===== config.mk =====
export PLATFORM = asap7
export DESIGN_NAME = vsm_alu_controller
export DESIGN_NICKNAME = d
export VERILOG_FILES = /design/src/rtl/vsm_pkg.sv /design/src/rtl/vsm_flag_unit.sv /design/src/rtl/vsm_alu_controller.sv
export SDC_FILE = /design/constraint.sdc
export NUM_CORES = 1
export LEC_CHECK = 0
export BUFFER_PORTS_ARGS = -buffer_cell BUFx2_ASAP7_75t_R
export CAP_MARGIN = 40
export CORE_MARGIN = 2
export CORE_UTILIZATION = 45
export CORNER = BC
export CTS_BUF_LIST = BUFx16f_ASAP7_75t_R
export CTS_CLUSTER_DIAMETER = 40
export DETAILED_ROUTE_END_ITERATION = 12
export GPL_ROUTABILITY_DRIVEN = 0
export PLACE_DENSITY_LB_ADDON = 0.25
export SKIP_CTS_REPAIR_TIMING = 1
export SYNTH_ARGS = -nofsm -noshare
export SYNTH_HDL_FRONTEND = slang
export SYNTH_HIERARCHICAL = 1
export SYNTH_MINIMUM_KEEP_SIZE = 0
export SYNTH_SLANG_ARGS = --single-unit

===== constraint.sdc =====
# times in ps, capacitances in fF
create_clock -name Clock -period 517 [get_ports Clock]
set_clock_uncertainty 20 [all_clocks]
set_input_delay 77.55 -clock Clock [delete_from_list [all_inputs] [get_ports Clock]]
set_output_delay 77.55 -clock Clock [all_outputs]
set_load 0.5 [all_outputs]

===== src/rtl/vsm_pkg.sv =====
// Shared definitions for the VSM operand/result sequencer.
// Contents:
//   VSM_WIDTH    default datapath width of the arithmetic unit
//   vsm_state_e  controller state encoding
//   OP_ADD/SUB   values of Op / AddSub
package vsm_pkg;

   localparam int VSM_WIDTH = 4;

   typedef enum logic [2:0] {
      ST_IDLE    = 3'd0,
      ST_FETCH_A = 3'd1,
      ST_FETCH_B = 3'd2,
      ST_EXEC    = 3'd3,
      ST_DONE    = 3'd4,
      ST_ABORT   = 3'd5
   } vsm_state_e;

   localparam logic OP_ADD = 1'b0;   // B + A
   localparam logic OP_SUB = 1'b1;   // B - A

endpackage


===== src/rtl/vsm_flag_unit.sv =====
// Combinational carry / zero / signed-overflow evaluation of an arithmetic-unit
// result. The controller registers these values at capture time.
// Ports:
//   a, b     in  WIDTH  operands as driven to the arithmetic unit
//   result   in  WIDTH  value returned by the arithmetic unit
//   carry    in  1      carry out of the arithmetic unit (1 = no borrow on sub)
//   add_sub  in  1      OP_ADD or OP_SUB
//   flag_c   out 1      carry flag
//   flag_z   out 1      result is zero
//   flag_v   out 1      two's-complement overflow
module vsm_flag_unit
   import vsm_pkg::*;
#(
   parameter int WIDTH = VSM_WIDTH
) (
   input  logic [WIDTH-1:0] a,
   input  logic [WIDTH-1:0] b,
   input  logic [WIDTH-1:0] result,
   input  logic             carry,
   input  logic             add_sub,
   output logic             flag_c,
   output logic             flag_z,
   output logic             flag_v
);

   logic same_sign;
   logic res_sign_flip;

   assign same_sign     = (a[WIDTH-1] == b[WIDTH-1]);
   assign res_sign_flip = (result[WIDTH-1] != b[WIDTH-1]);

   assign flag_c = carry;
   assign flag_z = (result == '0);
   // Add overflows only with like-signed operands, subtract only with unlike
   // ones; in both cases the result sign departs from B's sign.
   assign flag_v = ((add_sub == OP_SUB) ? !same_sign : same_sign) && res_sign_flip;

endmodule


===== src/rtl/vsm_alu_controller.sv =====
// Operand and result sequencer for the VSM arithmetic unit. Fetches A then B
// from the internal bus, enables the arithmetic unit for SETTLE_CYCLES cycles,
// captures its result and flags, and signals completion via Busy/Done; a fetch
// that waits IB_TIMEOUT cycles without IbValid aborts with an Error pulse.
// Ports:
//   Clock, nReset          clock, asynchronous active-low reset
//   Start, Op              request and operation (0 add B+A, 1 sub B-A)
//   IB_In, IbValid         internal-bus operand and its valid strobe
//   IB_Alu, Carry          result and carry from the arithmetic unit
//   A, B, AddSub           operand registers and latched operation
//   EnableAlu, BusReq      arithmetic-unit enable, operand request
//   Acc, FlagC/Z/V         captured result and flags
//   Busy, Done, Error      status: not idle, completion pulse, timeout pulse
module vsm_alu_controller
   import vsm_pkg::*;
#(
   parameter int WIDTH         = VSM_WIDTH,
   parameter int SETTLE_CYCLES = 1,
   parameter int IB_TIMEOUT    = 15
) (
   input  logic             Clock,
   input  logic             nReset,
   input  logic             Start,
   input  logic             Op,
   input  logic [WIDTH-1:0] IB_In,
   input  logic             IbValid,
   input  logic [WIDTH-1:0] IB_Alu,
   input  logic             Carry,
   output logic [WIDTH-1:0] A,
   output logic [WIDTH-1:0] B,
   output logic             AddSub,
   output logic             EnableAlu,
   output logic             BusReq,
   output logic [WIDTH-1:0] Acc,
   output logic             FlagC,
   output logic             FlagZ,
   output logic             FlagV,
   output logic             Busy,
   output logic             Done,
   output logic             Error
);

   localparam int                WAIT_W      = $clog2(IB_TIMEOUT + 1);
   localparam logic [WAIT_W-1:0] WAIT_LAST   = WAIT_W'(IB_TIMEOUT - 1);
   localparam logic [2:0]        SETTLE_LAST = 3'(SETTLE_CYCLES - 1);

   vsm_state_e        state;
   vsm_state_e        state_nxt;
   logic [WAIT_W-1:0] wait_cnt;
   logic [2:0]        settle_cnt;
   logic              in_fetch;
   logic              capture;
   logic              flag_c;
   logic              flag_z;
   logic              flag_v;

   vsm_flag_unit #(.WIDTH(WIDTH)) u_flag (
      .a       (A),
      .b       (B),
      .result  (IB_Alu),
      .carry   (Carry),
      .add_sub (AddSub),
      .flag_c  (flag_c),
      .flag_z  (flag_z),
      .flag_v  (flag_v)
   );

   assign in_fetch = (state == ST_FETCH_A) || (state == ST_FETCH_B);
   assign capture  = (state == ST_EXEC) && (state_nxt == ST_DONE);

   always_comb begin
      state_nxt = state;
      case (state)
         ST_IDLE, ST_DONE: begin
            if (Start)
               state_nxt = ST_FETCH_A;
            else
               state_nxt = ST_IDLE;
         end
         ST_FETCH_A: begin
            if (IbValid)
               state_nxt = ST_FETCH_B;
            else if (wait_cnt == WAIT_LAST)
               state_nxt = ST_ABORT;
         end
         ST_FETCH_B: begin
            if (IbValid)
               state_nxt = ST_EXEC;
            else if (wait_cnt == WAIT_LAST)
               state_nxt = ST_ABORT;
         end
         ST_EXEC: begin
            if (settle_cnt == SETTLE_LAST)
               state_nxt = ST_DONE;
         end
         ST_ABORT: state_nxt = ST_IDLE;
         default:  state_nxt = ST_IDLE;
      endcase
   end

   always_ff @(posedge Clock or negedge nReset) begin
      if (!nReset) begin
         state      <= ST_IDLE;
         wait_cnt   <= '0;
         settle_cnt <= '0;
         A          <= '0;
         B          <= '0;
         AddSub     <= 1'b0;
         EnableAlu  <= 1'b0;
         Acc        <= '0;
         FlagC      <= 1'b0;
         FlagZ      <= 1'b0;
         FlagV      <= 1'b0;
      end else begin
         state <= state_nxt;

         // Both counters restart on every state change, so each fetch gets a
         // full timeout window and each EXEC a full settle window.
         if (state_nxt != state)
            wait_cnt <= '0;
         else if (in_fetch)
            wait_cnt <= wait_cnt + 1'b1;

         if (state_nxt != state)
            settle_cnt <= '0;
         else if (state == ST_EXEC)
            settle_cnt <= settle_cnt + 1'b1;

         if ((state == ST_IDLE || state == ST_DONE) && Start)
            AddSub <= Op;
         if (state == ST_FETCH_A && IbValid)
            A <= IB_In;
         if (state == ST_FETCH_B && IbValid)
            B <= IB_In;

         // Registered enable: high exactly for the cycles spent in EXEC.
         EnableAlu <= (state_nxt == ST_EXEC);

         if (capture) begin
            Acc   <= IB_Alu;
            FlagC <= flag_c;
            FlagZ <= flag_z;
            FlagV <= flag_v;
         end
      end
   end

   assign BusReq = in_fetch;
   assign Busy   = (state != ST_IDLE);
   assign Done   = (state == ST_DONE);
   assign Error  = (state == ST_ABORT);

endmodule

==> results of run 1 <==
==> metrics by stage <==
step	total power, mW	hold slack (ps)	utilization (%)	setup WS, ps
global route	0.4395	30.29	60.43	235.6
floorplan	0.3006	26.72	-	287.4
CTS	0.4264	29.12	60.43	241.8
detailed placement	0.3416	28.83	58.03	251.1
global placement	0.3394	28.41	58.03	252.7
finish	0.4232	28.96	60.43	240.8
==> report_power, final <==
group          switching, mW  total [mW]  internal, mW  leakage, nW
logic                 0.0874       0.195         0.107         8.75
registers             0.0310       0.144         0.113         3.00
clock network         0.0301      0.0843        0.0543         1.04
==> path summary, 6_finish.rpt <==
| check | start | end | slack [ps] | depth (start not counted) |
|---|---|---|---|---|
| worst min register to register | B[2] | B[2] | 29 | 2 |
| worst min-delay path | B[2] | B[2] | 29 | 2 |
| worst max-delay path | state[0] | BusReq | 241 | 4 |
| min in group asynchronous | nReset | FlagV | 36 | 1 |
| worst max register to register | state[1] | settle_cnt[1] | 266 | 5 |
| max in group asynchronous | nReset | wait_cnt[2] | 417 | 1 |
==> kinds of logic after synthesis <==
kind of cell / Yosys count / share of synthesized area, %
buffers and inverters: 35 / 9.738
and+or+nand+nor: 48 / 21.62
xor gates and xnor gates: 8 / 6.146
DFF: 27 / 48.48
other: 1 / 0.2072
AOI/OAI and AO/OA: 29 / 13.81
==> critical path, delay by kind of cell, from the launching register on <==
family                 cells  cell delay (ps)
flip-flops                 1               66
buffers and inverters      2               30
XOR/XNOR                   1               38
AND/OR/NAND/NOR            1               13
==> cell usage in the layout (no fill, tap or decap) <==
master	n
AND3x1	6
AOI21x1	2
TIEHIx1	27
AND5x2	1
AO21x2	1
AND2x2	4
OA211x2	1
XNOR2x2	5
INVx4	3
XOR2x2	2
NOR2x1	12
NAND2x1	11
OR4x1	6
AND5x1	1
AND3x2	1
DFFASRHQNx1	27
OAI21x1	1
BUFx16f	3
BUFx2	34
XOR2x1	1
AO21x1	11
AO221x2	1
AND4x1	2
OR3x1	2
OR2x2	2
INVx1	26
OA21x2	12
==> flip-flops by register name, summed over array words and instances, names as in the netlist <==
register / flops
settle_cnt: 3
FlagV: 1
state: 3
B: 4
FlagZ: 1
A: 4
FlagC: 1
EnableAlu: 1
Acc: 4
wait_cnt: 4
AddSub: 1
==> cell usage after synthesis <==
cell          n  share of area (%)
AND3x1        6                2.5
AO221x2       1               0.76
NOR2x1       12                5.0
DFFASRHQNx1  27                 48
XOR2x1        1               0.83
OA211x2       1               0.55
OR3x1         2               0.83
NAND2x1      11                4.6
AND5x2        1                1.4
AND4x1        2               0.97
BUFx6f        3                2.1
INVx1        26                5.4
AO21x2        1               0.48
XOR2x2        2                1.5
OR2x2         2               0.83
BUFx3         1               0.41
INVx4         2               0.83
OA21x2       12                5.8
XNOR2x2       5                3.8
OR4x1         6                2.9
OAI21x1       1               0.55
TIEHIx1       1               0.21
BUFx2         3                1.0
AND2x2        4                1.7
AND3x2        1               0.48
AO21x1       11                4.6
AND5x1        1               0.55
AOI21x1       2                1.1
==> metal layers <==
layer	wire [um]	track usage, %
M2	168	9.501
M3	187	8.044
M4	36	1.892
M5	20	1.773
M6	0	0
M7	0	0
==> final cells by class <==
type / count / area, um^2
clock buffers: 3 / 0.9623
clock inverters: 1 / 0.08748
fillers: 242 / 17.31
inverters: 28 / 1.312
multi-input cells: 85 / 8.777
flip-flops and latches: 27 / 10.24
well taps: 48 / 1.400
tie cells: 27 / 1.181
repair buffers: 34 / 2.479
==> metrics, run 1 <==
peak supply drop=~0.0031 V; Port-buffer cells=34; first-pass GRT wire length=approximately 670 um; synth unique cells=28; Max Slew Vio Count=0; Routed WL=between 400 and 500 um; Final setup viols=0; critical-path cell list=XOR2x2 > NAND2x1 > INVx1 > BUFx2; starting DRC count in detailed routing=39; row count=24; Inserted Clock Buffers=3; CP max stage cell=DFFASRHQNx1; CTS tree=built; die outline height=10.85 um; DIE AREA=117.7 um^2; Cell Area, Placed=around 25 um^2; Yosys warnings=33; Avg Inst Size Synth=approximately 0.14 um^2; sequential area share after synthesis=between 40% and 50%; CP startpoint kind=flop; Worst-path clk slew=approximately 12 ps; fin nets=220; Leak=12.80 nW; Placed Instances=about 250; Max Cap Violations=0; via count=about 1500; worst skew pair latency=31 ps; Final Cell Area=26.43 um^2; # clock sinks=27; Final Hold Vio Count=0; P&R area growth vs syn=25.21%; final worst path period share=53.43%; core area=43.74 um^2; Sum Neg Setup Slack=0 ps; Pwr Density=16010 mW/mm^2; Critical Path Fanout Max=9; Starting Density=48.27%; Wirelength per Cell=1.628 um; number of global-route vias before repair=roughly 1300; post-route ant nets=0; total grt overflow=0; Synth Cell Area=between 20 and 25 um^2; number of vias per cell=~5.7; crit end category=output pin; WP data arrival=179 ps; I/O pin count=35; worst min path class=reg -> reg; share of layout cells above drive strength 1=34.15%; Final Non-Filler Cells=253; H-tree levels=1; slowest stage delay, CP=66 ps; Slew headroom=70.77%; Die X-Extent=10.85 um; drt first pass iters=2; number of diodes=0; fmax=3.620 GHz; Required @ worst endpoint=419 ps; maximum number of pins on one net before global-route repair=28; root buffer cell=BUFx16f; cell count after synthesis=148; min cycle time layout=between 200 and 300 ps; Worst Tran Pin Value=~94 ps; DRC=0; outcome=finished clean; RSZ-0062 raised after global routing=no; flops & latches, synth=27; Tot GR Track Use=under 10%; Crit Path Class=reg -> out; clock buffer depth=2; detailed placer's ending HPWL=325.2 um
Power figures use the tool's default switching activity.
==> inputs of run 2 (changes only) <==
==> constraint.sdc (replaced) <==
# times in ps, capacitances in fF
create_clock -name Clock -period 230 [get_ports Clock]
set_clock_uncertainty 20 [all_clocks]
set_input_delay 34.5 -clock Clock [delete_from_list [all_inputs] [get_ports Clock]]
set_output_delay 34.5 -clock Clock [all_outputs]
set_load 0.5 [all_outputs]
==> run 2 against run 1 <==
The run now ends with hold timing unresolved. Worst setup slack worse by 230 ps. Wire length grew 1.5%. Global-route usage about the same. Clock power grew 120%. Critical endpoint is now settle_cnt[1]. Highest routed layer unchanged.
==> metrics, run 2 (same netlist as run 1, synthesis figures left out) <==
outcome=finished with violations; failing checks=hold timing; Final Cell Area=27.37 um^2 (+3.5%); P&R area growth vs syn=29.63%; # clock sinks=27 (unchanged); sequential share of power=32.7% (-1.4 points); critical-path cell list=XOR2x2 > NAND2x1 > AO221x2 > AND5x2 > OA211x2; WHS=-1.902 ps (-30.86 ps); Routed WL=418 um (+1.5%); Crit Path Class=reg -> reg; filler instances=237 (-2.1%); most common cell after layout, fill and taps aside=BUFx2; Final Hold Vio Count=13 (+13); final worst path period share=95.83%; first-pass GRT wire length=679 um (+0.89%); Wirelength per Cell=1.577 um (-3.1%); number of vias per cell=5.551 (-3.3%); sequential cell area=10.24 um^2 (unchanged); multi-input logic area=8.777 um^2 (unchanged); Clock Power Share=19.1% (-0.8 points); fmax=approximately 4.5 GHz; fin nets=232 (+5.5%); Critical Path Fanout Max=7 (-2); die outline height=10.85 um (unchanged); Max Slew Vio Count=0 (unchanged); via count=1471 (+1.2%); Cell Area, Placed=25.91 um^2 (+2.1%); CP startpoint kind=flop; Die X-Extent=10.85 um (unchanged); Slew headroom=72.88% (+2.1 points); most frequent cells in the layout=40 x BUFx2, 27 x DFFASRHQNx1, 27 x TIEHIx1, 26 x INVx1; Pwr Density=35210 mW/mm^2 (+120%); Starting Density=48.27% (unchanged); maximum number of pins on one net before global-route repair=28 (unchanged); number of diodes=0 (unchanged); drt first pass iters=2 (unchanged); number of global-route vias before repair=1396 (+4.4%); Port-buffer cells=34 (unchanged); starting DRC count in detailed routing=42 (+7.7%); total grt overflow=0 (unchanged); Inserted Clock Buffers=3 (unchanged); switch share=34.53% (-0.56 points); Leak=13.71 nW (+7.1%); Tot GR Track Use=4.373% (+0.036 points); H-tree levels=1 (unchanged); P_sw=332.8 uW (+120%); crit end category=flop; Power Internal=630.8 uW (+130%); min cycle time layout=220.4 ps; share of layout cells above drive strength 1=37.79% (+3.6 points); WP data arrival=217 ps (+38 ps); Gate power share=48.2% (+2.2 points); DIE AREA=117.7 um^2 (unchanged); worst skew pair latency=29 ps (about the same); detailed placer's ending HPWL=328.5 um (+1.0%); clock buffer depth=2 (unchanged); peak supply drop=0.007388 V (+140%); Final setup viols=0 (unchanged); Required @ worst endpoint=226 ps (-193 ps); Sum Neg Setup Slack=0 ps (unchanged); slowest stage delay, CP=57 ps (-9 ps); CP max stage cell=DFFASRHQNx1; Worst-path clk slew=9 ps (-3 ps); row count=24 (unchanged); post-route ant nets=0 (unchanged); worst min path class=in -> async; DRC=0 (unchanged); root buffer cell=BUFx16f; Max Cap Violations=0 (unchanged); Final Util=62.57% (+2.1 points); Worst Tran Pin Value=86.78 ps (-6.751 ps); RSZ-0062 raised after global routing=no; CTS tree=built; I/O pin count=35 (unchanged); core area=43.74 um^2 (unchanged)
run 2: cell count changes in the layout (fill, tap and decap cells not counted):
cell / change
BUFx2: +6
INVx2: +1
INVx4: -1
BUFx3: +6
run 2: critical path, delay by kind of cell (launching register included):
family	cells	cell delay, ps
xor+xnor	1	28
flops	1	57
compound gates	2	49
simple gates	2	52
run 2: area by class of cell:
| type | count | area share (%) |
|---|---|---|
| Timing Repair Buffer | 46 | 12.57 |
| Inverter | 28 | 4.795 |
| Multi-Input combinational cell | 85 | 32.07 |
| Tap cell | 48 | 5.115 |
| Clock inverter | 1 | 0.2131 |
| Sequential cell | 27 | 37.40 |
| Clock buffer | 3 | 3.516 |
| Tie cell | 27 | 4.315 |
run 2: final timing paths:
check	from	endpoint	slack [ps]	cells past startpoint
min in group Clock	IB_Alu[0]	Acc[0]	-0.3	2
worst max register to register	state[0]	settle_cnt[1]	10	5
max in group asynchronous	nReset	settle_cnt[1]	173	1
worst min register to register	B[1]	B[1]	29	2
worst min-delay path	nReset	FlagC	-2	1
worst max-delay path	state[0]	settle_cnt[1]	10	5
run 2: power groups by stage:
stage	combinational, mW	sequential (mW)	clock (mW)
2_1_floorplan	0.375	0.301	0
3_3_place_gp	0.461	0.315	0
3_5_place_dp	0.466	0.317	0
4_1_cts	0.468	0.315	0.186
5_1_grt	0.491	0.319	0.191
6_report	0.465	0.315	0.184
run 2: per-stage QoR:
stage | worst slack (ps) | hold WS [ps] | total power, mW | cells
floorplan | 18.31 | -2.404 | 0.6756 | 174
global placement | 14.02 | 27.87 | 0.7766 | 255
finish | 9.602 | -1.902 | 0.9636 | 265
detailed placement | 10.61 | 28.27 | 0.7827 | 255
global route | 4.473 | 0.3271 | 1.001 | 265
CTS | 9.648 | -1.882 | 0.9693 | 259
run 2: layer usage:
layer	vias to the layer above	track usage (%)	routed length, um
M7	-	0	0
M6	0	0	0
M5	0	1.773	18
M4	20	1.660	31
M3	73	8.424	199
M2	798	9.459	168
M1	580	-	-
